`src/rtl/mem_arbiter_pkg.sv`:
```
// mem_pkg: shared types and helpers for the unified-memory arbiter
package mem_pkg;
  typedef enum logic [1:0] {MODE_WORD = 2'b00, MODE_HALF = 2'b01, MODE_BYTE = 2'b10} mem_mode_t;
  typedef enum logic [1:0] {IDLE, ACCESS, RESP} arb_state_t;
  localparam logic OWN_I = 1'b0;
  localparam logic OWN_D = 1'b1;
  // Mode 11 falls through to the word rule.
  function automatic logic misaligned(input logic own, input logic [31:0] addr, input logic [1:0] mode);
    return own == OWN_I ? addr[1:0] != 2'b00 :
           mode == MODE_HALF ? addr[0] :
           mode == MODE_BYTE ? 1'b0 : addr[1:0] != 2'b00;
  endfunction
endpackage

```
`src/rtl/mem_arbiter_if.sv`:
```
// mem_arbiter_if: requester handshakes plus memory-side bus of the arbiter
interface mem_arbiter_if;
  logic        i_valid, i_ready, i_rvalid, i_err;
  logic [31:0] i_addr;
  logic        d_valid, d_we, d_ready, d_rvalid, d_err;
  logic [31:0] d_addr, d_wd;
  logic [1:0]  d_mode;
  logic [31:0] rdata, mem_adr, mem_wd, mem_rd;
  logic        mem_we;
  logic [1:0]  mem_mode;
  modport slave (
    input  i_valid, i_addr, d_valid, d_addr, d_we, d_wd, d_mode, mem_rd,
    output i_ready, i_rvalid, i_err, d_ready, d_rvalid, d_err, rdata, mem_adr, mem_wd, mem_we, mem_mode
  );
  modport master (
    output i_valid, i_addr, d_valid, d_addr, d_we, d_wd, d_mode, mem_rd,
    input  i_ready, i_rvalid, i_err, d_ready, d_rvalid, d_err, rdata, mem_adr, mem_wd, mem_we, mem_mode
  );
endinterface

```
`src/rtl/mem_arbiter_prio.sv`:
```
// mem_arb_prio: data-first grant with a starvation counter that forces fetch through
module mem_arb_prio #(
  parameter int STARVE_LIMIT = 4,
  parameter int CNT_W = 3
) (
  input  logic clk,
  input  logic reset,
  input  logic i_valid,
  input  logic d_valid,
  input  logic eligible,
  output logic grant_i,
  output logic grant_d
);
  localparam logic [CNT_W-1:0] LIMIT = CNT_W'(STARVE_LIMIT);
  logic [CNT_W-1:0] cnt_q, cnt_d;
  logic force_i;
  always_comb begin
    force_i = cnt_q == LIMIT;
    grant_i = eligible & i_valid & (~d_valid | force_i);
    grant_d = eligible & d_valid & ~grant_i;
    cnt_d = grant_i ? '0 : (grant_d & i_valid & ~force_i) ? cnt_q + CNT_W'(1) : cnt_q;
  end
  always_ff @(posedge clk)
    cnt_q <= reset ? '0 : cnt_d;
endmodule

```
`src/rtl/mem_arbiter.sv`:
```
// mem_arbiter: arbitrates fetch and load/store onto one memory, one access per transaction
module mem_arbiter
  import mem_pkg::*;
#(
  parameter int STARVE_LIMIT = 4,
  parameter int CNT_W = 3
) (
  input logic clk,
  input logic reset,
  mem_arbiter_if.slave bus
);
  arb_state_t state_q, state_d;
  logic [31:0] adr_q, adr_d, wd_q, wd_d, rdata_q;
  logic [1:0] mode_q, mode_d;
  logic we_q, we_d, own_q, own_d, err_q;
  logic eligible, grant_i, grant_d, mis;
  assign eligible = (state_q == IDLE || state_q == RESP) & ~reset;
  mem_arb_prio #(.STARVE_LIMIT(STARVE_LIMIT), .CNT_W(CNT_W)) u_prio (
    .clk(clk), .reset(reset), .i_valid(bus.i_valid), .d_valid(bus.d_valid),
    .eligible(eligible), .grant_i(grant_i), .grant_d(grant_d)
  );
  assign mis = misaligned(own_q, adr_q, mode_q);
  always_comb begin
    state_d = (grant_i | grant_d) ? ACCESS : state_q == ACCESS ? RESP : IDLE;
    own_d = grant_i ? OWN_I : grant_d ? OWN_D : own_q;
    adr_d = grant_i ? bus.i_addr : grant_d ? bus.d_addr : adr_q;
    wd_d = grant_d ? bus.d_wd : wd_q;
    mode_d = grant_d ? bus.d_mode : mode_q;
    we_d = grant_i ? 1'b0 : grant_d ? bus.d_we : we_q;
  end
  always_ff @(posedge clk) begin
    if (reset) begin
      state_q <= IDLE;
      adr_q <= '0;
      wd_q <= '0;
      mode_q <= '0;
      we_q <= 1'b0;
      own_q <= 1'b0;
      rdata_q <= '0;
      err_q <= 1'b0;
    end else begin
      state_q <= state_d;
      adr_q <= adr_d;
      wd_q <= wd_d;
      mode_q <= mode_d;
      we_q <= we_d;
      own_q <= own_d;
      if (state_q == ACCESS) begin
        rdata_q <= bus.mem_rd;
        err_q <= mis;
      end
    end
  end
  assign bus.i_ready = grant_i;
  assign bus.d_ready = grant_d;
  assign bus.i_rvalid = state_q == RESP && own_q == OWN_I;
  assign bus.d_rvalid = state_q == RESP && own_q == OWN_D;
  assign bus.i_err = bus.i_rvalid & err_q;
  assign bus.d_err = bus.d_rvalid & err_q;
  assign bus.rdata = rdata_q;
  assign bus.mem_adr = adr_q;
  assign bus.mem_wd = wd_q;
  assign bus.mem_mode = mode_q;
  // Reset gates the strobe so a transaction aborted mid-access never commits.
  assign bus.mem_we = state_q == ACCESS && we_q && !mis && !reset;
endmodule

```
`src/flat_wrapper.sv`:
```
// flat-port wrapper written by rule: the top's interface ports become plain ports
module mem_arbiter_flat import mem_pkg::*;
#(
  parameter int STARVE_LIMIT = 4,
  parameter int CNT_W = 3
)
  (clk, reset, bus_i_valid, bus_i_addr, bus_d_valid, bus_d_addr, bus_d_we, bus_d_wd, bus_d_mode, bus_mem_rd, bus_i_ready, bus_i_rvalid, bus_i_err, bus_d_ready, bus_d_rvalid, bus_d_err, bus_rdata, bus_mem_adr, bus_mem_wd, bus_mem_we, bus_mem_mode);
  mem_arbiter_if bus_i ();
  input logic clk;
  input logic reset;
  input wire logic [$bits(bus_i.i_valid)-1:0] bus_i_valid;
  input wire logic [$bits(bus_i.i_addr)-1:0] bus_i_addr;
  input wire logic [$bits(bus_i.d_valid)-1:0] bus_d_valid;
  input wire logic [$bits(bus_i.d_addr)-1:0] bus_d_addr;
  input wire logic [$bits(bus_i.d_we)-1:0] bus_d_we;
  input wire logic [$bits(bus_i.d_wd)-1:0] bus_d_wd;
  input wire logic [$bits(bus_i.d_mode)-1:0] bus_d_mode;
  input wire logic [$bits(bus_i.mem_rd)-1:0] bus_mem_rd;
  output wire logic [$bits(bus_i.i_ready)-1:0] bus_i_ready;
  output wire logic [$bits(bus_i.i_rvalid)-1:0] bus_i_rvalid;
  output wire logic [$bits(bus_i.i_err)-1:0] bus_i_err;
  output wire logic [$bits(bus_i.d_ready)-1:0] bus_d_ready;
  output wire logic [$bits(bus_i.d_rvalid)-1:0] bus_d_rvalid;
  output wire logic [$bits(bus_i.d_err)-1:0] bus_d_err;
  output wire logic [$bits(bus_i.rdata)-1:0] bus_rdata;
  output wire logic [$bits(bus_i.mem_adr)-1:0] bus_mem_adr;
  output wire logic [$bits(bus_i.mem_wd)-1:0] bus_mem_wd;
  output wire logic [$bits(bus_i.mem_we)-1:0] bus_mem_we;
  output wire logic [$bits(bus_i.mem_mode)-1:0] bus_mem_mode;
  assign bus_i.i_valid = bus_i_valid;
  assign bus_i.i_addr = bus_i_addr;
  assign bus_i.d_valid = bus_d_valid;
  assign bus_i.d_addr = bus_d_addr;
  assign bus_i.d_we = bus_d_we;
  assign bus_i.d_wd = bus_d_wd;
  assign bus_i.d_mode = bus_d_mode;
  assign bus_i.mem_rd = bus_mem_rd;
  assign bus_i_ready = bus_i.i_ready;
  assign bus_i_rvalid = bus_i.i_rvalid;
  assign bus_i_err = bus_i.i_err;
  assign bus_d_ready = bus_i.d_ready;
  assign bus_d_rvalid = bus_i.d_rvalid;
  assign bus_d_err = bus_i.d_err;
  assign bus_rdata = bus_i.rdata;
  assign bus_mem_adr = bus_i.mem_adr;
  assign bus_mem_wd = bus_i.mem_wd;
  assign bus_mem_we = bus_i.mem_we;
  assign bus_mem_mode = bus_i.mem_mode;
  mem_arbiter #(.STARVE_LIMIT(STARVE_LIMIT), .CNT_W(CNT_W)) u_core (.clk(clk), .reset(reset), .bus(bus_i));
endmodule
```
`config.mk`:
```
export PLATFORM = ihp-sg13g2
export DESIGN_NAME = mem_arbiter_flat
export DESIGN_NICKNAME = d
export VERILOG_FILES = /design/src/rtl/mem_arbiter_pkg.sv /design/src/rtl/mem_arbiter_if.sv /design/src/rtl/mem_arbiter_prio.sv /design/src/rtl/mem_arbiter.sv /design/src/flat_wrapper.sv
export SDC_FILE = /design/constraint.sdc
export NUM_CORES = 1
export LEC_CHECK = 0
export BUFFER_PORTS_ARGS = -buffer_cell sg13g2_buf_2
export CORE_MARGIN = 18
export CORE_UTILIZATION = 54
export DETAILED_ROUTE_END_ITERATION = 10
export PLACE_DENSITY = 0.88
export SLEW_MARGIN = 20
export SYNTH_ARGS = -nofsm -noshare
export SYNTH_HDL_FRONTEND = slang
export SYNTH_SLANG_ARGS = --single-unit
```
`constraint.sdc`:
```
create_clock -name clk -period 1.7 [get_ports clk]
set_input_delay 0.255 -clock clk [delete_from_list [all_inputs] [get_ports clk]]
set_output_delay 0.255 -clock clk [all_outputs]
set_load 0.03 [all_outputs]
```
# Word-level counts from Yosys, hierarchy flattened
# Cells that the tools add are included.
# classes
eq_ne,5
n_mux,7
n_lt_le_gt_ge,0
n_addsub,1
multipliers,0
reduce_logical,13
n_shift,0
n_div,0
bitwise,16
# ops
op,count
2-to-1 mux 32 bit,2
AND 1 bit,9
logical AND 1 bit,5
inverter 1 bit,5
"equality test 2 x 1 -> 1 bit, second input constant",2
"equality test 2 bit, second input constant",2
2-to-1 mux 1 bit,4
nonzero test 2 bit,2
OR reduction 2 bit,2
"adder 3 x 1 -> 3 bit, second input constant",1
"equality test 3 bit, second input constant",1
zero test 1 bit,2
zero test 2 bit,1
2-to-1 mux 2 bit,1
OR 1 bit,2
logical OR 1 bit,1
# totals
memories,0
latchBits,0
word_cells,52
mem_bits_rw,0
input_bits,135
mem_bits_ro,0
ff_bits,106

# Longest topological paths before layout
# Gate-level depths: netlist of run 1.
# depth
word_depth,9
mapped_depth,8

# By module
# From an unflattened synthesis of run 1, not the netlist that was laid out.
# hier_totals
cells_unflattened,526
area_unflattened_um2,9507.4
# modules_own_cells
mod,cells_each,area_per_inst_um2,n_inst
mem_arbiter,498,9113.7,1
mem_arb_prio,28,393.7,1

# Worst setup path after synthesis of run 1
# OpenSTA, ideal clock, no wires.
# synth_path
path_kind,input to output
startpoint,input bus_i_valid
endpoint,output bus_i_ready
n_path_buf,2
arrival_ns,0.927
path_stages,5
setup_slack_ns,0.518
path_cell_list,nor2b_2 > a22oi_1 > buf_4 > buf_8 > nor3_1
# synth_between
elab_chain_cells,2
# synth_rtl
item,line,rtl
start: declaration,flat_wrapper.sv:11,input wire logic [$bits(bus_i.i_valid)-1:0] bus_i_valid;
AND 1 bit (2 in a row),mem_arbiter_prio.sv:19,grant_i = eligible & i_valid & (~d_valid | force_i);
end: declaration,flat_wrapper.sv:19,output wire logic [$bits(bus_i.i_ready)-1:0] bus_i_ready;
# No other way between the ends.

# Worst setup path after layout of run 1
# layout_path
startpoint,register u_core.state_q[0]
endpoint,output bus_mem_we
# layout_between
elab_chain_cells,4
# layout_rtl
item,line,rtl
start: declaration,mem_arbiter.sv:12,"arb_state_t state_q, state_d;"
start signal: assignment,mem_arbiter.sv:42,state_q <= state_d;
equality test 2 x 1 -> 1 bit,mem_arbiter.sv:65,assign bus.mem_we = state_q == ACCESS && we_q && !mis && !reset;
logical AND 1 bit (3 in a row),mem_arbiter.sv:65,
end: declaration,flat_wrapper.sv:28,output wire logic [$bits(bus_i.mem_we)-1:0] bus_mem_we;
# No other way between the ends.

==> results of run 1 <==
==> worst max-delay path, delay by kind of cell (launching register included) <==
kind,cells,cell delay (ns)
DFF,1,0.25
buffers and inverters,1,0.13
and+or+nand+nor,3,0.49
==> sequential cells by signal, indices dropped and copies added (netlist names) <==
| signal | cells |
|---|---|
| u_core.bus.mem_wd | 32 |
| u_core.err_q | 1 |
| u_core.own_q | 1 |
| u_core.bus.rdata | 32 |
| u_core.bus.mem_mode | 2 |
| u_core.state_q | 2 |
| u_core.we_q | 1 |
| u_core.u_prio.cnt_q | 3 |
| u_core.bus.mem_adr | 32 |
==> stage by stage <==
stage | hold slack (ns) | worst slack [ns] | utilization | power, W | instance area (um^2)
6_report | 0.0936 | 0.248 | 0.725 | 0.00560 | 12800
5_1_grt | 0.0662 | 0.131 | 0.725 | 0.00578 | 12800
4_1_cts | 0.0790 | 0.231 | 0.725 | 0.00563 | 12800
3_5_place_dp | 0.288 | 0.356 | 0.701 | 0.00431 | 12400
3_3_place_gp | 0.285 | 0.401 | 0.701 | 0.00429 | 12400
2_1_floorplan | 0.280 | 0.518 | - | 0.00406 | 10500
==> report_power, final <==
part	switching (W)	internal (W)
clock	0.000600	0.000720
combinational	0.000411	0.000268
sequential	0.0000512	0.00355
total	0.00106	0.00454
==> synthesized netlist by cell type (all sizes together) <==
master	instances	area, um^2
nor2b	10	98.0
and2	6	56.2
nand2	100	729
nand2b	4	36.3
tiehi	1	7.26
a22oi	2	21.7
nor2	8	61.7
nand3	68	617
nor3	2	18.1
xor2	2	29.0
o21ai	70	635
nand4	2	21.8
a21o	1	12.7
mux2	32	581
dfrbpq	106	5190
and3	1	12.7
a21oi	69	626
inv	35	191
buf	53	787
==> cells by family after synthesis <==
| kind of cell | after synthesis | synth area share |
|---|---|---|
| XOR/XNOR | 2 | 0.00298 |
| flip-flops | 106 | 0.533 |
| buffers and inverters | 88 | 0.100 |
| AO/OA/AOI/OAI | 142 | 0.133 |
| multiplexers | 32 | 0.0596 |
| other | 1 | 0.000746 |
| AND/OR/NAND/NOR | 201 | 0.170 |
==> routing by layer <==
metal / share of wire / routed length [um] / up-vias
Metal5: 0.000087 / 2 / -
Metal4: 0.018 / 407 / 2
Metal3: 0.45 / 10400 / 75
Metal2: 0.53 / 12300 / 2234
Metal1: - / - / 2655
==> worst max path at each step <==
| stage | start | endpoint | cells past startpoint |
|---|---|---|---|
| after global placement | bus_d_valid | u_core.bus.mem_adr[28] | 7 |
| after floorplan | bus_i_valid | bus_i_ready | 5 |
| after detailed placement | bus_d_valid | u_core.bus.mem_adr[18] | 7 |
| after CTS | u_core.state_q[0] | bus_mem_we | 4 |
| after global routing | u_core.state_q[0] | bus_mem_we | 4 |
| final | u_core.state_q[0] | bus_mem_we | 4 |
==> layout make-up <==
class                   instances  area, um^2  area share
multi-input cells             377        3560       0.277
clock inverters                 6        32.7     0.00254
clock buffers                  17         392      0.0305
repair buffers                310        2720       0.211
flip-flops and latches        106        5190       0.404
tie cells                     106         769      0.0599
inverters                      35         191      0.0148
==> out/metrics.cfg, run 1 <==
[sta]
relSlewSlack=0.852
rsz0062_at_grt=false
setup_viol=0
finClkSkew_ns=0.00370
finalCritPeriodShare=0.854
report.final.hold_viol_count=0
totalNegativeSetupSlack_ns=0
min_period_ns=1.45
drv_fanout=1
max_clock_freq_ghz=0.689
worst_pin_slew_ns=0.371
slew_viol_final=0

[place]
globalplace.congestion=0.593
port_buffers=239
dp_hpwl_um=19400
dp_cells=934

[power]
p_leak_nw=373
p_per_area_mw_per_mm2=436
vdd_ir_drop_max_mv=8.52

[worst_setup_path]
required_ns=1.44
r2r_slack_ns=0.45
endpoint_kind=primary output
critical_path.max_fanout=8
reg2reg_depth=7
startpoint_type=flop
critPathArrivalTime_ns=1.20
rr_endpoint=u_core.bus.mem_adr[3]
cpPeakStageDelay_ns=0.25
rr_startpoint=u_core.state_q[0]
slowest_stage=dfrbpq_1
crit_chain=nand2b_1 -> nor2_1 -> and3_1 -> buf_2
critPathKind=reg2out

[worst_hold_path]
min_path_type=in2reg
worstHoldStart=bus_mem_rd[13]
whs_path_depth=3
hold_path_end=u_core.bus.rdata[13]

[route]
post_drt_wl_per_cell_um=24.1
ant_nets=0
drtIter0Drc=268
drc=0
totalWireLength_um=23100
via_per_inst=5.19
detailroute.via_count=4966
drtPass1Iterations=4

[clock_network]
cts_buffer_depth=2
cts-root-buf=buf_4
cts_hold_buf=0
h-tree-depth=4
clock-sinks=106
clk_pin_slew_worst_paths_ns=0.04
insertion_delay_ns=0.33
numCtsBuffers=17
tritoncts=built
post-cts-setup-buffer-count=0
post_cts_resized=0

[global_route]
track_usage=0.105
grt_pass1_vias=5181
grt_max_degree=17
grtUsagemetal3=0.169
grt.busiest_layer=Metal2
grt_pass1_wl_um=34700
antenna_found_initial=0
gr-usage-metal4=0
grt_util_metal2=0.262
grt-ovfl-total=0

[floorplanning]
num_rows=35
initial_core_util=0.549
die_height_um=170
taps=0
core_mm2=0.0177
design.portCount=240
die_area_mm2=0.0290
die_x_um=170

[layout]
final_common_cell=buf_2
drive_gt1_frac=0.280
diodes=0
layout.cells.non_filler=957
syn_to_final_growth_pct=32.0
fillCellCount=873
final_cell_mix=buf_2 (244), dfrbpq_1 (106), tiehi (106), nand2_1 (99), o21ai_1 (70)
nNetsFinal=1088

[synthesis]
ys_seq_area_frac=0.533
synth_area_mm2=0.00973
ys_ff_latch=106
yosysWarnings=1
syn_area_per_cell_um2=17.0
synthDistinctLibCells=27
syn_inst=572

[status]
status=finished with violations
violations=max-fanout violations

[flow_run]
drv_cap=0

Power figures use the tool's default switching activity.
==> inputs of run 2 (changes only) <==
- CELL_PAD_IN_SITES_DETAIL_PLACEMENT: not set -> 0
- CELL_PAD_IN_SITES_GLOBAL_PLACEMENT: not set -> 2
- CORE_UTILIZATION: 54 -> 33
- PLACE_DENSITY: 0.88 -> not set
- PLACE_DENSITY_LB_ADDON: not set -> 0.1
==> run 2 against run 1 <==
Effect of this change:
- the run still ends with max-fanout violations unresolved
- largest cell class unchanged
- utilization is 27 points lower
- critical path type unchanged
- global-route usage fell by 3.0 points
- worst setup slack better by 0.011 ns
- register-to-register slack better by 0.02 ns
- cell count shrank 0.42%
- via count is 3.3% lower
- critical path depth stayed put
- clock power increased by 63%
- combinational power down 0.6%
- sequential share of layout area is 0.95 points lower
- first-iteration DRC count fell by 41%
- maximum frequency is 0.78% higher
- largest power group unchanged
==> out/metrics.cfg, run 2 (same netlist as run 1, synthesis figures left out) <==
[floorplanning]
die_height_um=208  ; was 170 um
die_area_mm2=0.0432  ; was 0.0290 mm^2
taps=0  ; unchanged
num_rows=45  ; was 35
design.portCount=240  ; unchanged
die_x_um=208  ; was 170 um
initial_core_util=0.334  ; was 0.549
core_mm2=0.0291  ; was 0.0177 mm^2

[flow_run]
drv_cap=0  ; unchanged

[layout]
final_cell_mix=buf_2 (247), dfrbpq_1 (106), tiehi (106), nand2_1 (99), o21ai_1 (70)  ; was buf_2 (244), dfrbpq_1 (106), tiehi (106), nand2_1 (99), o21ai_1 (70)
syn_to_final_growth_pct=35.2  ; was 32.0%
layout.cells.non_filler=953  ; was 957
fillCellCount=1834  ; was 873
diodes=0  ; unchanged
nNetsFinal=1084  ; was 1088
final_core_util=0.451  ; was 0.725
final_common_cell=buf_2  ; unchanged
drive_gt1_frac=0.282  ; was 0.280

[clock_network]
numCtsBuffers=17  ; unchanged
h-tree-depth=4  ; unchanged
clk_pin_slew_worst_paths_ns=0.03  ; was 0.04 ns
insertion_delay_ns=0.30  ; was 0.33 ns
post-cts-setup-buffer-count=0  ; unchanged
clock-sinks=106  ; unchanged
tritoncts=built  ; unchanged
cts_hold_buf=0  ; unchanged
cts-root-buf=buf_8  ; was buf_4
cts_buffer_depth=2  ; unchanged
post_cts_resized=0  ; unchanged

[route]
drtPass1Iterations=4  ; unchanged
detailroute.via_count=4801  ; was 4966
totalWireLength_um=24500  ; was 23100 um
drtIter0Drc=158  ; was 268
drc=0  ; unchanged
post_drt_wl_per_cell_um=25.7  ; was 24.1 um
via_per_inst=5.04  ; was 5.19
ant_nets=0  ; unchanged

[worst_setup_path]
endpoint=bus_mem_we  ; unchanged
cp-startpoint=u_core.state_q[0]  ; unchanged
endpoint_kind=primary output  ; unchanged
slowest_stage=dfrbpq_1  ; unchanged
critPathKind=reg2out  ; unchanged
r2r_slack_ns=0.47  ; was 0.45 ns
required_ns=1.44  ; about the same
cpPeakStageDelay_ns=0.25  ; about the same
rr_endpoint=u_core.bus.mem_wd[5]  ; was u_core.bus.mem_adr[3]
rr_startpoint=u_core.state_q[0]  ; unchanged
path_depth=4  ; unchanged
reg2reg_depth=6  ; was 7
critical_path.max_fanout=8  ; unchanged
crit_chain=nand2b_1 -> nor2_1 -> and3_1 -> buf_2  ; unchanged
crit_buf_inv=1  ; unchanged
critPathArrivalTime_ns=1.19  ; was 1.20 ns
crit_family=simple AND/OR/NAND/NOR gates  ; unchanged
startpoint_type=flop  ; unchanged

[global_route]
grt_max_degree=17  ; unchanged
track_usage=0.0752  ; was 0.105
antenna_found_initial=0  ; unchanged
grt-ovfl-total=0  ; unchanged
grt_pass1_wl_um=36300  ; was 34700 um
grt_pass1_vias=5349  ; was 5181

[sta]
relSlewSlack=0.849  ; was 0.852
totalNegativeSetupSlack_ns=0  ; unchanged
max_clock_freq_ghz=0.694  ; was 0.689 GHz
worst_pin_slew_ns=0.378  ; was 0.371 ns
finClkSkew_ns=0.00289  ; was 0.00370 ns
report.final.hold_viol_count=0  ; unchanged
slew_viol_final=0  ; unchanged
rsz0062_at_grt=false  ; unchanged
min_period_ns=1.44  ; was 1.45 ns
finalCritPeriodShare=0.847  ; was 0.854
drv_fanout=1  ; unchanged
setup_viol=0  ; unchanged

[place]
dp_hpwl_um=20600  ; was 19400 um
dp_cells=930  ; was 934
port_buffers=239  ; unchanged
globalplace.congestion=0.575  ; was 0.593

[power]
p_per_area_mw_per_mm2=489  ; was 436 mW/mm^2
vdd_ir_drop_max_mv=6.39  ; was 8.52 mV
p_leak_nw=1060  ; was 373 nW

[status]
violations=max-fanout violations  ; unchanged
status=finished with violations  ; unchanged

[worst_hold_path]
min_path_type=in2reg  ; unchanged

==> run 2: worst min-delay path by stage <==
stage                            from  slack (ns)  depth (start not counted)                     end
3_3_place_gp      u_core.bus.rdata[8]        0.29                          2     u_core.bus.rdata[8]
3_5_place_dp   u_core.bus.mem_adr[30]        0.29                          2  u_core.bus.mem_adr[30]
4_1_cts                bus_mem_rd[17]        0.11                          3    u_core.bus.rdata[17]
2_1_floorplan            u_core.err_q        0.28                          2            u_core.err_q
6_report               bus_mem_rd[12]        0.13                          3    u_core.bus.rdata[12]
5_1_grt                bus_mem_rd[17]        0.11                          3    u_core.bus.rdata[17]
==> run 2: layout make-up <==
class,count,area (um^2),area share
Clock buffer,17,749,0.0569
Clock inverter,6,32.7,0.00248
Inverter,35,191,0.0145
Multi-Input combinational cell,377,3560,0.270
Sequential cell,106,5190,0.395
Tie cell,106,769,0.0585
Timing Repair Buffer,306,2670,0.203
==> run 2: per-layer routing <==
metal,track usage,wire [um]
Metal4,0,239
Metal5,0,0
Metal2,0.176,12800
Metal3,0.129,11500
==> run 2: metrics by stage <==
stage                     setup WS (ns)  power [W]  hold WS [ns]  area (um^2)
after CTS                         0.223    0.00649         0.107        13200
after global routing              0.132    0.00666         0.106        13200
after global placement            0.330    0.00431         0.286        12400
after floorplan                   0.518    0.00406         0.280        10500
after detailed placement          0.282    0.00432         0.291        12400
final                             0.259    0.00643         0.128        13200
==> run 2: power breakdown <==
part           switching (W)  internal [W]
clock network       0.000727       0.00142
logic               0.000408      0.000266
registers          0.0000529       0.00355
==> run 2: worst register-to-register path, stage by stage, from the launching register on <==
cell and delay [ns]:
dfrbpq_1 0.23, nor2_2 0.19, nand2_2 0.20, buf_1 0.16
buf_2 0.14, o21ai_1 0.11, a21oi_1 0.08
